==> src/rtl/bg_pkg.sv <==
// Shared constants and types for the background label ROM arbiter.
// Define BG_OOB_CLAMP_EN to suppress reads for off-screen coordinates and return label 0.
package bg_pkg;

    localparam int BG_HORIZONTAL = 320;
    localparam int BG_VERTICAL   = 220;
    localparam int BG_PIXEL_BITS = 3;
    localparam int BG_ADDR_W     = 17;

`ifdef BG_OOB_CLAMP_EN
    localparam bit BG_OOB_CLAMP = 1'b1;
`else
    localparam bit BG_OOB_CLAMP = 1'b0;
`endif

    typedef enum logic [1:0] {
        G_IDLE,
        G_PEND,
        G_WAIT
    } game_state_t;

endpackage

==> src/rtl/bg_addr_gen.sv <==
// Maps a 640x440 screen coordinate onto the half-resolution stored background.
// Also flags coordinates that fall outside the screen.
module bg_addr_gen
    import bg_pkg::*;
#(
    parameter int HORIZONTAL = BG_HORIZONTAL,
    parameter int VERTICAL   = BG_VERTICAL
) (
    input  logic [9:0]           x,
    input  logic [8:0]           y,
    output logic [BG_ADDR_W-1:0] addr,
    output logic                 oob
);

    assign addr = BG_ADDR_W'(y[8:1]) * BG_ADDR_W'(HORIZONTAL) + BG_ADDR_W'(x[9:1]);

    // The flag is forced low unless clamping is built in, so off-screen reads go out unchecked.
    assign oob = BG_OOB_CLAMP &
                 ((32'(x) >= 32'(2 * HORIZONTAL)) | (32'(y) >= 32'(2 * VERTICAL)));

endmodule

==> src/rtl/bg_rom_arbiter.sv <==
// Shares one label memory port between the display fetch (absolute priority) and game lookups.
// Optional macro BG_OOB_CLAMP_EN: off-screen requests skip the memory and return label 0.
module bg_rom_arbiter
    import bg_pkg::*;
#(
    parameter int HORIZONTAL = BG_HORIZONTAL,
    parameter int VERTICAL   = BG_VERTICAL,
    parameter int PIXEL_BITS = BG_PIXEL_BITS
) (
    input  logic                  i_clk,
    input  logic                  i_rst,
    input  logic                  i_disp_req,
    input  logic [9:0]            i_disp_x,
    input  logic [8:0]            i_disp_y,
    output logic                  o_disp_valid,
    output logic [PIXEL_BITS-1:0] o_disp_label,
    input  logic                  i_game_valid,
    output logic                  o_game_ready,
    input  logic [9:0]            i_game_x,
    input  logic [8:0]            i_game_y,
    output logic                  o_game_rvalid,
    output logic [PIXEL_BITS-1:0] o_game_label,
    output logic                  o_mem_en,
    output logic [BG_ADDR_W-1:0]  o_mem_addr,
    input  logic [PIXEL_BITS-1:0] i_mem_data,
    output logic [15:0]           o_game_wait
);

    game_state_t state_q, state_d;

    logic [9:0]            pend_x_q;
    logic [8:0]            pend_y_q;
    logic [15:0]           wait_q;
    logic [BG_ADDR_W-1:0]  disp_addr, game_addr, mem_addr_q;
    logic                  disp_oob, game_oob;
    logic                  game_hs, game_issue;
    logic                  mem_en_q;
    logic                  s1_disp_q, s1_game_q, s1_oob_q;
    logic                  s2_disp_q, s2_game_q, s2_oob_q;
    logic [PIXEL_BITS-1:0] mem_label, disp_hold_q, game_hold_q;

    bg_addr_gen #(.HORIZONTAL(HORIZONTAL), .VERTICAL(VERTICAL)) u_disp_addr (
        .x    (i_disp_x),
        .y    (i_disp_y),
        .addr (disp_addr),
        .oob  (disp_oob)
    );

    bg_addr_gen #(.HORIZONTAL(HORIZONTAL), .VERTICAL(VERTICAL)) u_game_addr (
        .x    (pend_x_q),
        .y    (pend_y_q),
        .addr (game_addr),
        .oob  (game_oob)
    );

    assign game_hs    = i_game_valid && (state_q == G_IDLE);
    assign game_issue = (state_q == G_PEND) && !i_disp_req;

    // G_WAIT lasts exactly the issue cycle, so the machine is idle again as the response lands.
    always_comb begin
        state_d = state_q;
        case (state_q)
            G_IDLE:  if (game_hs) state_d = G_PEND;
            G_PEND:  if (game_issue) state_d = G_WAIT;
            G_WAIT:  state_d = G_IDLE;
            default: state_d = G_IDLE;
        endcase
    end

    always_ff @(posedge i_clk) begin
        if (i_rst) state_q <= G_IDLE;
        else       state_q <= state_d;
    end

    always_ff @(posedge i_clk) begin
        if (i_rst) begin
            pend_x_q <= '0;
            pend_y_q <= '0;
            wait_q   <= '0;
        end else if (game_hs) begin
            pend_x_q <= i_game_x;
            pend_y_q <= i_game_y;
            wait_q   <= '0;
        end else if ((state_q == G_PEND) && (wait_q != 16'hFFFF)) begin
            wait_q <= wait_q + 16'd1;
        end
    end

    // Two-stage read pipeline: stage 1 drives the memory, stage 2 sees its data.
    always_ff @(posedge i_clk) begin
        if (i_rst) begin
            mem_en_q   <= 1'b0;
            mem_addr_q <= '0;
            s1_disp_q  <= 1'b0;
            s1_game_q  <= 1'b0;
            s1_oob_q   <= 1'b0;
            s2_disp_q  <= 1'b0;
            s2_game_q  <= 1'b0;
            s2_oob_q   <= 1'b0;
        end else begin
            s1_disp_q <= i_disp_req;
            s1_game_q <= game_issue;
            if (i_disp_req) begin
                mem_en_q   <= !disp_oob;
                mem_addr_q <= disp_addr;
                s1_oob_q   <= disp_oob;
            end else if (game_issue) begin
                mem_en_q   <= !game_oob;
                mem_addr_q <= game_addr;
                s1_oob_q   <= game_oob;
            end else begin
                mem_en_q   <= 1'b0;
                s1_oob_q   <= 1'b0;
            end
            s2_disp_q <= s1_disp_q;
            s2_game_q <= s1_game_q;
            s2_oob_q  <= s1_oob_q;
        end
    end

    assign mem_label = s2_oob_q ? '0 : i_mem_data;

    always_ff @(posedge i_clk) begin
        if (i_rst) begin
            disp_hold_q <= '0;
            game_hold_q <= '0;
        end else begin
            if (s2_disp_q) disp_hold_q <= mem_label;
            if (s2_game_q) game_hold_q <= mem_label;
        end
    end

    assign o_mem_en      = mem_en_q;
    assign o_mem_addr    = mem_addr_q;
    assign o_disp_valid  = s2_disp_q;
    assign o_disp_label  = s2_disp_q ? mem_label : disp_hold_q;
    assign o_game_rvalid = s2_game_q;
    assign o_game_label  = s2_game_q ? mem_label : game_hold_q;
    assign o_game_ready  = (state_q == G_IDLE);
    assign o_game_wait   = wait_q;

endmodule

==> config.mk <==
export PLATFORM = asap7
export DESIGN_NAME = bg_rom_arbiter
export DESIGN_NICKNAME = d
export VERILOG_FILES = /design/src/rtl/bg_pkg.sv /design/src/rtl/bg_addr_gen.sv /design/src/rtl/bg_rom_arbiter.sv
export SDC_FILE = /design/constraint.sdc
export NUM_CORES = 1
export LEC_CHECK = 0
export ABC_CLOCK_PERIOD_IN_PS = 970
export CELL_PAD_IN_SITES_DETAIL_PLACEMENT = 0
export CELL_PAD_IN_SITES_GLOBAL_PLACEMENT = 1
export CORE_UTILIZATION = 53
export CORNER = BC
export DETAILED_ROUTE_END_ITERATION = 8
export DONT_BUFFER_PORTS = 1
export MAX_ROUTING_LAYER = M5
export PLACE_DENSITY_LB_ADDON = 0.12
export RECOVER_POWER = 25
export SLEW_MARGIN = 40
export SYNTH_ARGS = -nofsm -noshare
export SYNTH_HDL_FRONTEND = slang
export SYNTH_HIERARCHICAL = 1
export SYNTH_MINIMUM_KEEP_SIZE = 0
export SYNTH_SLANG_ARGS = --single-unit
==> constraint.sdc <==
# times in ps, capacitances in fF
create_clock -name i_clk -period 970 [get_ports i_clk]
set_clock_uncertainty 15 [all_clocks]
set_input_delay 97 -clock i_clk [delete_from_list [all_inputs] [get_ports i_clk]]
set_output_delay 97 -clock i_clk [all_outputs]
set_load 0.5 [all_outputs]
==> results.yml, run 1 <==
sta:
  setup_tns_ps: 0
  period_share_pct: 35.7
  fmax_mhz: 2890
  worst_slew_pin_slew_ps: 125
  finalMaxSlewViolations: 0
  rsz0062_at_grt: "false"
  hold_viol: 0
  max_slew_margin_pct: 61.0
  post-route-min-period_ps: 346
  setup_violations: 0
setup_path:
  start_kind: "register"
  cp.required_ps: 1000
  r2r_start: "pend_y_q[3]$_SDFFE_PP0P_"
  cp-startpoint: "pend_y_q[3]$_SDFFE_PP0P_"
  crit_path_end: "o_mem_addr[16]$_SDFFE_PP0P_"
  crit_fanout: 14
  ff2ff_setup_slack_ps: 624
  endpoint_kind: "register"
  crit_arrival_ps: 376
  r2r.worst_path.cells: 11
  timing.rr.end: "o_mem_addr[16]$_SDFFE_PP0P_"
  critical_path_class: "register to register"
die:
  die_height_um: 13.0
  fp-row-count: 40
  start_util_pct: 54.2
  dieArea_um2: 169
  io_pins: 88
  die-width_um: 13.0
  core-area_um2: 118
clock_tree:
  cts_max_level: 3
  cts_buffer_depth: 2
  cts_tree: "done"
  cts_made_buffers: 9
  ctsResizeCount: 0
  postCtsSetupBuffers: 0
  clk_latency_ps: 47
  cts_sinks: 65
  clk_pin_slew_ps: 17
  ctsHoldBuffers: 0
  root_buffer: "BUFx4"
global_route:
  grt_max_degree: 29
  grt_usage_pct: 11.2
  grt_pass1_vias: 3978
  grt_pass1_wl_um: 1860
  grt_overflow: 0
finish:
  fill_cells: 639
  drive_gt1_share_pct: 29.8
  nets: 540
  multi_input_area_um2: 37.4
  postLayoutCoreUtil_pct: 54.6
  regArea_um2: 19.0
  antenna_cells: 0
  syn_to_final_growth_pct: 0.818
placed_design:
  dp_hpwl_um: 876
  gp_congestion: 0.562
  io_buffers: 0
logic_synthesis:
  syn_inst: 526
  synth_area_um2: 64.2
  yosysWarnings: 34
  syn_area_per_cell_um2: 0.122
  syn-num-nets: 577
drt:
  wl_m4_um: 112
  wirelength_m2_um: 448
  ant_nets: 0
  dr.pass1.iters: 4
  drc_errors: 0
  wire_per_inst_um: 2.04
  vias: 4219
  drt_iter0_markers: 83
  routed_wl_um: 1170
  vias_per_cell: 7.35
  dr_wl_m3_um: 538
job:
  maxCapViolations: 0
power:
  leakage_nw: 40.5
  power_w: 0.000268
  power_density_nw_per_um2: 4150
  ir_drop_mv: 2.86
worst_hold_path:
  hold_path.class: "register to register"
outcome:
  status: "finished clean"
-- area by class of cell --
cell class              count  area share (%)
multi-input cells         325            57.8
flip-flops and latches     65            29.3
inverters                  86            5.86
well taps                  80            3.61
clock buffers              14            3.04
clock inverters             2           0.271
tie cells                   2           0.135
-- layout by cell type, fill, tap and decap left out, types with 6 or more instances in the layout --
| cell | count |
|---|---|
| AND2x2 | 20 |
| OA21x2 | 8 |
| AND4x1 | 9 |
| AO22x1 | 21 |
| NOR2x1 | 9 |
| XOR2x2 | 16 |
| INVx1 | 84 |
| OAI21x1 | 12 |
| AND3x1 | 18 |
| BUFx4 | 9 |
| OR2x2 | 13 |
| NAND2x1 | 17 |
| OA211x2 | 25 |
| AOI211x1 | 7 |
| FAx1 | 6 |
| OR3x1 | 20 |
| DFFHQNx1 | 65 |
| XNOR2x2 | 20 |
| AOI21x1 | 6 |
| OR4x1 | 9 |
| MAJx2 | 8 |
| AO21x1 | 49 |
-- how the worst min path moves through the flow --
stage,startpoint,to,slack (ps),depth (start not counted)
finish,s1_disp_q$_SDFF_PP0_,o_disp_valid$_SDFF_PP0_,16,1
global route,s1_disp_q$_SDFF_PP0_,o_disp_valid$_SDFF_PP0_,17,1
CTS,s1_disp_q$_SDFF_PP0_,o_disp_valid$_SDFF_PP0_,16,1
detailed placement,s1_oob_q$_SDFF_PP0_,s2_oob_q$_SDFF_PP0_,18,1
global placement,s1_game_q$_SDFF_PP0_,o_game_rvalid$_SDFF_PP0_,18,1
floorplan,s1_disp_q$_SDFF_PP0_,o_disp_valid$_SDFF_PP0_,18,1
-- layer usage --
layer	track usage, %	vias to the layer above	share of wire [%]
M4	3.06	61	9.6
M6	-	0	0
M7	-	-	0
M1	-	1670	-
M3	16.4	227	46
M5	4.03	0	6.0
M2	18.8	2261	38
-- sequential cells by signal, summed over array words and instances, names as in the netlist, 2 cells and up --
register	count
pend_x_q	9
pend_y_q	8
game_hold_q	3
state_q	2
disp_hold_q	3
o_mem_addr	17
o_game_wait	16
-- per-stage QoR --
step	instance area [um2]	hold slack [ps]	worst slack (ps)	instances
after detailed placement	62.5	18.0	618	558
after global placement	62.5	17.9	620	558
after global routing	64.7	17.3	610	574
after floorplan	64.2	17.7	639	526
final	64.7	16.3	624	574
after CTS	64.7	16.0	623	574
-- critical path, cell delays in order (launching register included) --
cell and delay, ps:
DFFHQNx1 37, INVx1 36, NAND2x1 27, FAx1 62, AND3x1 27, NAND2x2 14
NOR2x2 11, OA211x2 32, OA21x2 19, OR3x1 22, AO21x1 15, OA211x2 24
-- report_power, final --
part / total, W / switching [W] / internal (W)
combinational: 0.0000642 / 0.0000295 / 0.0000348
sequential: 0.000111 / 0.00000316 / 0.000108
clock: 0.0000925 / 0.0000390 / 0.0000535
total: 0.000268 / 0.0000716 / 0.000197
Power figures use the tool's default switching activity.
==> run 2: changes to the inputs <==
- ABC_CLOCK_PERIOD_IN_PS: 970 -> 360
- CORE_UTILIZATION: 53 -> 50
- clock period: 970 -> 360 ps (I/O delays scaled with it)
==> results.yml, run 2 (synthesized netlist as in run 1, its figures left out) <==
setup_path:
  crit_fanout: 10
  slowest_stage: "DFFHQNx1"
  cp_num_buf_inv: 2
  r2r_start: "pend_y_q[4]$_SDFFE_PP0P_"
  r2r.worst_path.cells: 12
  timing.rr.end: "o_mem_addr[16]$_SDFFE_PP0P_"
  critical_path_class: "register to register"
  cp.required_ps: 389
  crit_arrival_ps: 339
  ff2ff_setup_slack_ps: 51
  endpoint_kind: "register"
  crit_family: "compound AO/OA/AOI/OAI gates"
  start_kind: "register"
  cpPeakStageDelay_ps: 36
  critical_path.cell_chain: "INVx1 > BUFx3 > AND2x2 > AND3x1 > OA21x2 > AO31x2 > XNOR2x2 > OA211x2 > OA21x2 > OR3x1 > AO21x1 > OA211x2"
worst_hold_path:
  worstHoldEndpoint: "o_mem_addr[7]$_SDFFE_PP0P_"
  whs_path_depth: 3
  worst_hold_startpoint: "i_disp_x[8]"
  hold_path.class: "input pin to register"
power:
  p_sw_w: 0.000200
  p_int_w: 0.000582
  p_comb_share_pct: 25.8
  power_w: 0.000782
  ir_drop_mv: 7.00
  power_density_nw_per_um2: 11000
  netSwitchingFraction_pct: 25.6
  leakage_nw: 45.3
  power_frac_clock_pct: 36.1
  pwr-share-seq_pct: 38.1
sta:
  hold_viol: 0
  finalMaxSlewViolations: 0
  rsz0062_at_grt: "false"
  setup_tns_ps: 0
  setup_violations: 0
  fmax_mhz: 3230
  worst_slew_pin_slew_ps: 121
  hold_slack_ps: 1.64
  max_slew_margin_pct: 62.1
  post-route-min-period_ps: 309
  period_share_pct: 85.9
clock_tree:
  cts_buffer_depth: 2
  cts_tree: "done"
  clk_pin_slew_ps: 16
  cts_made_buffers: 9
  root_buffer: "BUFx4"
  cts_max_level: 3
  cts_sinks: 65
  clk_latency_ps: 46
drt:
  ant_nets: 0
  wirelength_m2_um: 472
  drc_errors: 0
  wire_per_inst_um: 1.88
  drt_iter0_markers: 80
  vias_per_cell: 6.85
  routed_wl_um: 1240
  dr_wl_m3_um: 610
  wl_m4_um: 97
  vias: 4521
  dr.pass1.iters: 3
finish:
  final_common_cell: "INVx1"
  instances_no_fill: 660
  layout_common_cells: "84 x INVx1, 74 x BUFx2, 65 x DFFHQNx1"
  syn_to_final_growth_pct: 11.2
  fill_cells: 679
  postLayoutCoreUtil_pct: 57.1
  largest_register_ffs: 17
  nets: 624
  regArea_um2: 19.0
  antenna_cells: 0
  multi_input_area_um2: 37.4
  drive_gt1_share_pct: 40.0
global_route:
  grt_pass1_vias: 4335
  grt_overflow: 0
  grt_max_degree: 29
  grt_usage_pct: 11.6
  grt_pass1_wl_um: 2050
die:
  dieArea_um2: 178
  io_pins: 88
  fp-row-count: 41
  die-width_um: 13.3
  start_util_pct: 51.3
  die_height_um: 13.3
  core-area_um2: 125
placed_design:
  dp.cells: 570
  io_buffers: 0
  gp_congestion: 0.534
  dp_hpwl_um: 890
outcome:
  status: "finished clean"
job:
  maxCapViolations: 0
## run 2: how the worst max path moves through the flow
| stage | startpoint | end | slack [ps] | cells after the start |
|---|---|---|---|---|
| 3_5_place_dp | pend_y_q[4]$_SDFFE_PP0P_ | o_mem_addr[16]$_SDFFE_PP0P_ | 48 | 12 |
| 3_3_place_gp | pend_y_q[4]$_SDFFE_PP0P_ | o_mem_addr[16]$_SDFFE_PP0P_ | 49 | 12 |
| 5_1_grt | pend_y_q[4]$_SDFFE_PP0P_ | o_mem_addr[16]$_SDFFE_PP0P_ | 44 | 12 |
| 2_1_floorplan | pend_y_q[3]$_SDFFE_PP0P_ | o_mem_addr[16]$_SDFFE_PP0P_ | 35 | 14 |
| 4_1_cts | pend_y_q[4]$_SDFFE_PP0P_ | o_mem_addr[16]$_SDFFE_PP0P_ | 52 | 12 |
| 6_report | pend_y_q[4]$_SDFFE_PP0P_ | o_mem_addr[16]$_SDFFE_PP0P_ | 51 | 12 |
## run 2: metal layers
layer,part of all wire (%),global-route usage [%],vias up
M2,38,19.1,2410
M6,0,-,0
M5,4.8,3.41,0
M3,49,18.0,216
M7,0,-,-
M1,-,-,1840
M4,7.8,2.73,55
## run 2: worst reg2reg max path: cells and delay by family (launching register included)
kind | cells | stage delay [ps]
AO/OA/AOI/OAI | 6 | 125
buffers and inverters | 2 | 34
AND/OR/NAND/NOR | 3 | 69
XOR/XNOR | 1 | 29
flip-flops | 1 | 36
## run 2: power by group through the flow
stage               registers [W]  clock network (W)  logic, W
floorplan                0.000307                  0  0.000180
CTS                      0.000298           0.000284  0.000202
finish                   0.000298           0.000283  0.000202
global route             0.000298           0.000293  0.000212
global placement         0.000307                  0  0.000180
detailed placement       0.000307                  0  0.000181
## run 2: area by class of cell
type	count	area share [%]
Multi-Input combinational cell	325	52.4
Sequential cell	65	26.6
Timing Repair Buffer	84	8.79
Inverter	86	5.31
Clock buffer	15	3.37
Tap cell	82	3.35
Tie cell	2	0.123
Clock inverter	1	0.102
## run 2: stage by stage
| stage | setup slack [ps] | instance area (um2) |
|---|---|---|
| floorplan | 34.6 | 64.2 |
| global placement | 49.4 | 63.5 |
| detailed placement | 48.0 | 63.5 |
| CTS | 51.8 | 71.3 |
| global route | 43.9 | 71.3 |
| finish | 50.7 | 71.3 |
## run 2: what timing repair did
item / 4_1_cts / 5_1_grt
hold endpoints to repair: 52 / 1
hold buffers: 73 / 1
setup buffers: 0 / 0
gates resized for setup: 0 / 0
==> run 3: changes to the inputs <==
- ABC_CLOCK_PERIOD_IN_PS: 360 -> 310
- CORE_MARGIN: default -> 0.5
- clock period: 360 -> 310 ps (I/O delays scaled with it)
==> results.yml, run 3 (synthesized netlist as in run 1, its figures left out) <==
outcome:
  status: "finished clean"
drt:
  routed_wl_um: 1220
  drt_iter0_markers: 76
  vias: 4627
  dr.pass1.iters: 2
  drc_errors: 0
  wire_per_inst_um: 1.81
  vias_per_cell: 6.84
  ant_nets: 0
power:
  power_density_nw_per_um2: 12400
  ir_drop_mv: 9.18
  leakage_nw: 46.4
sta:
  finalMaxSlewViolations: 0
  hold_slack_ps: 3.45
  setup_violations: 0
  setup_tns_ps: 0
  rsz0062_at_grt: "false"
  max_slew_margin_pct: 60.3
  post-route-min-period_ps: 303
  hold_viol: 0
  period_share_pct: 97.7
  fmax_mhz: 3300
  worst_slew_pin_slew_ps: 127
setup_path:
  start_kind: "register"
  endpoint_kind: "register"
  crit_fanout: 4
  crit_arrival_ps: 332
  cp.required_ps: 339
  critical_path_class: "register to register"
finish:
  fill_cells: 718
  instances_no_fill: 676
  drive_gt1_share_pct: 42.1
  layout_common_cells: "85 x BUFx2, 82 x INVx1, 65 x DFFHQNx1"
  antenna_cells: 0
  syn_to_final_growth_pct: 13.2
  postLayoutCoreUtil_pct: 58.1
  largest_register_ffs: 17
  final_common_cell: "BUFx2"
  nets: 640
clock_tree:
  clk_latency_ps: 47
  cts_made_buffers: 9
  clk_pin_slew_ps: 18
  root_buffer: "BUFx4"
  cts_buffer_depth: 2
  cts_max_level: 3
  cts_tree: "done"
  cts_sinks: 65
placed_design:
  dp.cells: 575
  io_buffers: 0
  gp_congestion: 0.511
  dp_hpwl_um: 868
die:
  start_util_pct: 51.3
  core-area_um2: 125
  io_pins: 88
  fp-row-count: 41
  dieArea_um2: 152
  die_height_um: 12.3
  die-width_um: 12.3
global_route:
  grt_overflow: 0
  grt_max_degree: 29
  grt_pass1_vias: 4464
  grt_usage_pct: 13.2
  grt_pass1_wl_um: 2000
job:
  maxCapViolations: 0
worst_hold_path:
  hold_path.class: "input pin to register"
## run 3: cell count changes in the layout (fill, tap and decap cells not counted)
cell,delta
INVx1,-2
BUFx3,+3
INVx2,+2
INVx3,+2
BUFx2,+11
BUFx6f,+2
AND3x1,-1
INVx5,+1
BUFx24,+1
BUFx4f,-1
BUFx12,-3
AND3x2,+1
## run 3: per-stage QoR
| step | worst slack (ps) | power (W) | cell area (um2) |
|---|---|---|---|
| 2_1_floorplan | -2.43 | 0.000566 | 64.3 |
| 3_3_place_gp | 5.46 | 0.000568 | 64.1 |
| 3_5_place_dp | 4.62 | 0.000570 | 64.1 |
| 4_1_cts | 8.40 | 0.000902 | 72.5 |
| 5_1_grt | 0.214 | 0.000925 | 72.6 |
| 6_report | 7.17 | 0.000900 | 72.6 |
## run 3: repair_timing
action / in CTS / in global routing
setup buffers: 0 / 0
gates resized for setup: 0 / 0
hold buffers: 83 / 2
hold endpoints to repair: 52 / 2
## run 3: worst paths after layout
path                            startpoint                           to  slack, ps  cells after the start
setup / recovery  pend_y_q[4]$_SDFFE_PP0P_  o_mem_addr[15]$_SDFFE_PP0P_          7                     13
hold / removal                 i_disp_y[8]  o_mem_addr[15]$_SDFFE_PP0P_          3                      3
setup reg to reg  pend_y_q[4]$_SDFFE_PP0P_  o_mem_addr[15]$_SDFFE_PP0P_          7                     13
hold reg to reg       s1_disp_q$_SDFF_PP0_      o_disp_valid$_SDFF_PP0_         16                      1
## run 3: metal layers
metal	track usage [%]	up-vias	wire (um)	part of all wire (%)
M1	-	1872	-	-
M2	23.1	2494	477	39
M3	20.4	215	595	49
M4	2.99	46	110	9.0
M5	2.90	0	38	3.1
M6	-	0	0	0
M7	-	-	0	0
## run 3: power by group
part	switching [W]	internal, W
Sequential	0.00000790	0.000339
Combinational	0.000106	0.000135
Clock	0.000129	0.000184
Total	0.000243	0.000657
## run 3: critical path, cell delays in order (launching register included)
cell      delay [ps]
DFFHQNx1          37
INVx1             14
INVx2             12
FAx1              21
XNOR2x2           25
XNOR2x2           26
AND3x2            17
NAND2x2           11
NOR2x2            11
OA211x2           32
XNOR2x1           16
OR3x1             21
AO21x1            14
OA211x2           27
## run 3: cell type report
type / instances / area (um2) / area share (%)
multi-input cells: 325 / 37.4 / 51.5
flip-flops and latches: 65 / 19.0 / 26.1
repair buffers: 100 / 7.63 / 10.5
inverters: 86 / 3.82 / 5.26
well taps: 82 / 2.39 / 3.29
clock buffers: 12 / 2.03 / 2.79
clock inverters: 4 / 0.321 / 0.442
tie cells: 2 / 0.0875 / 0.120
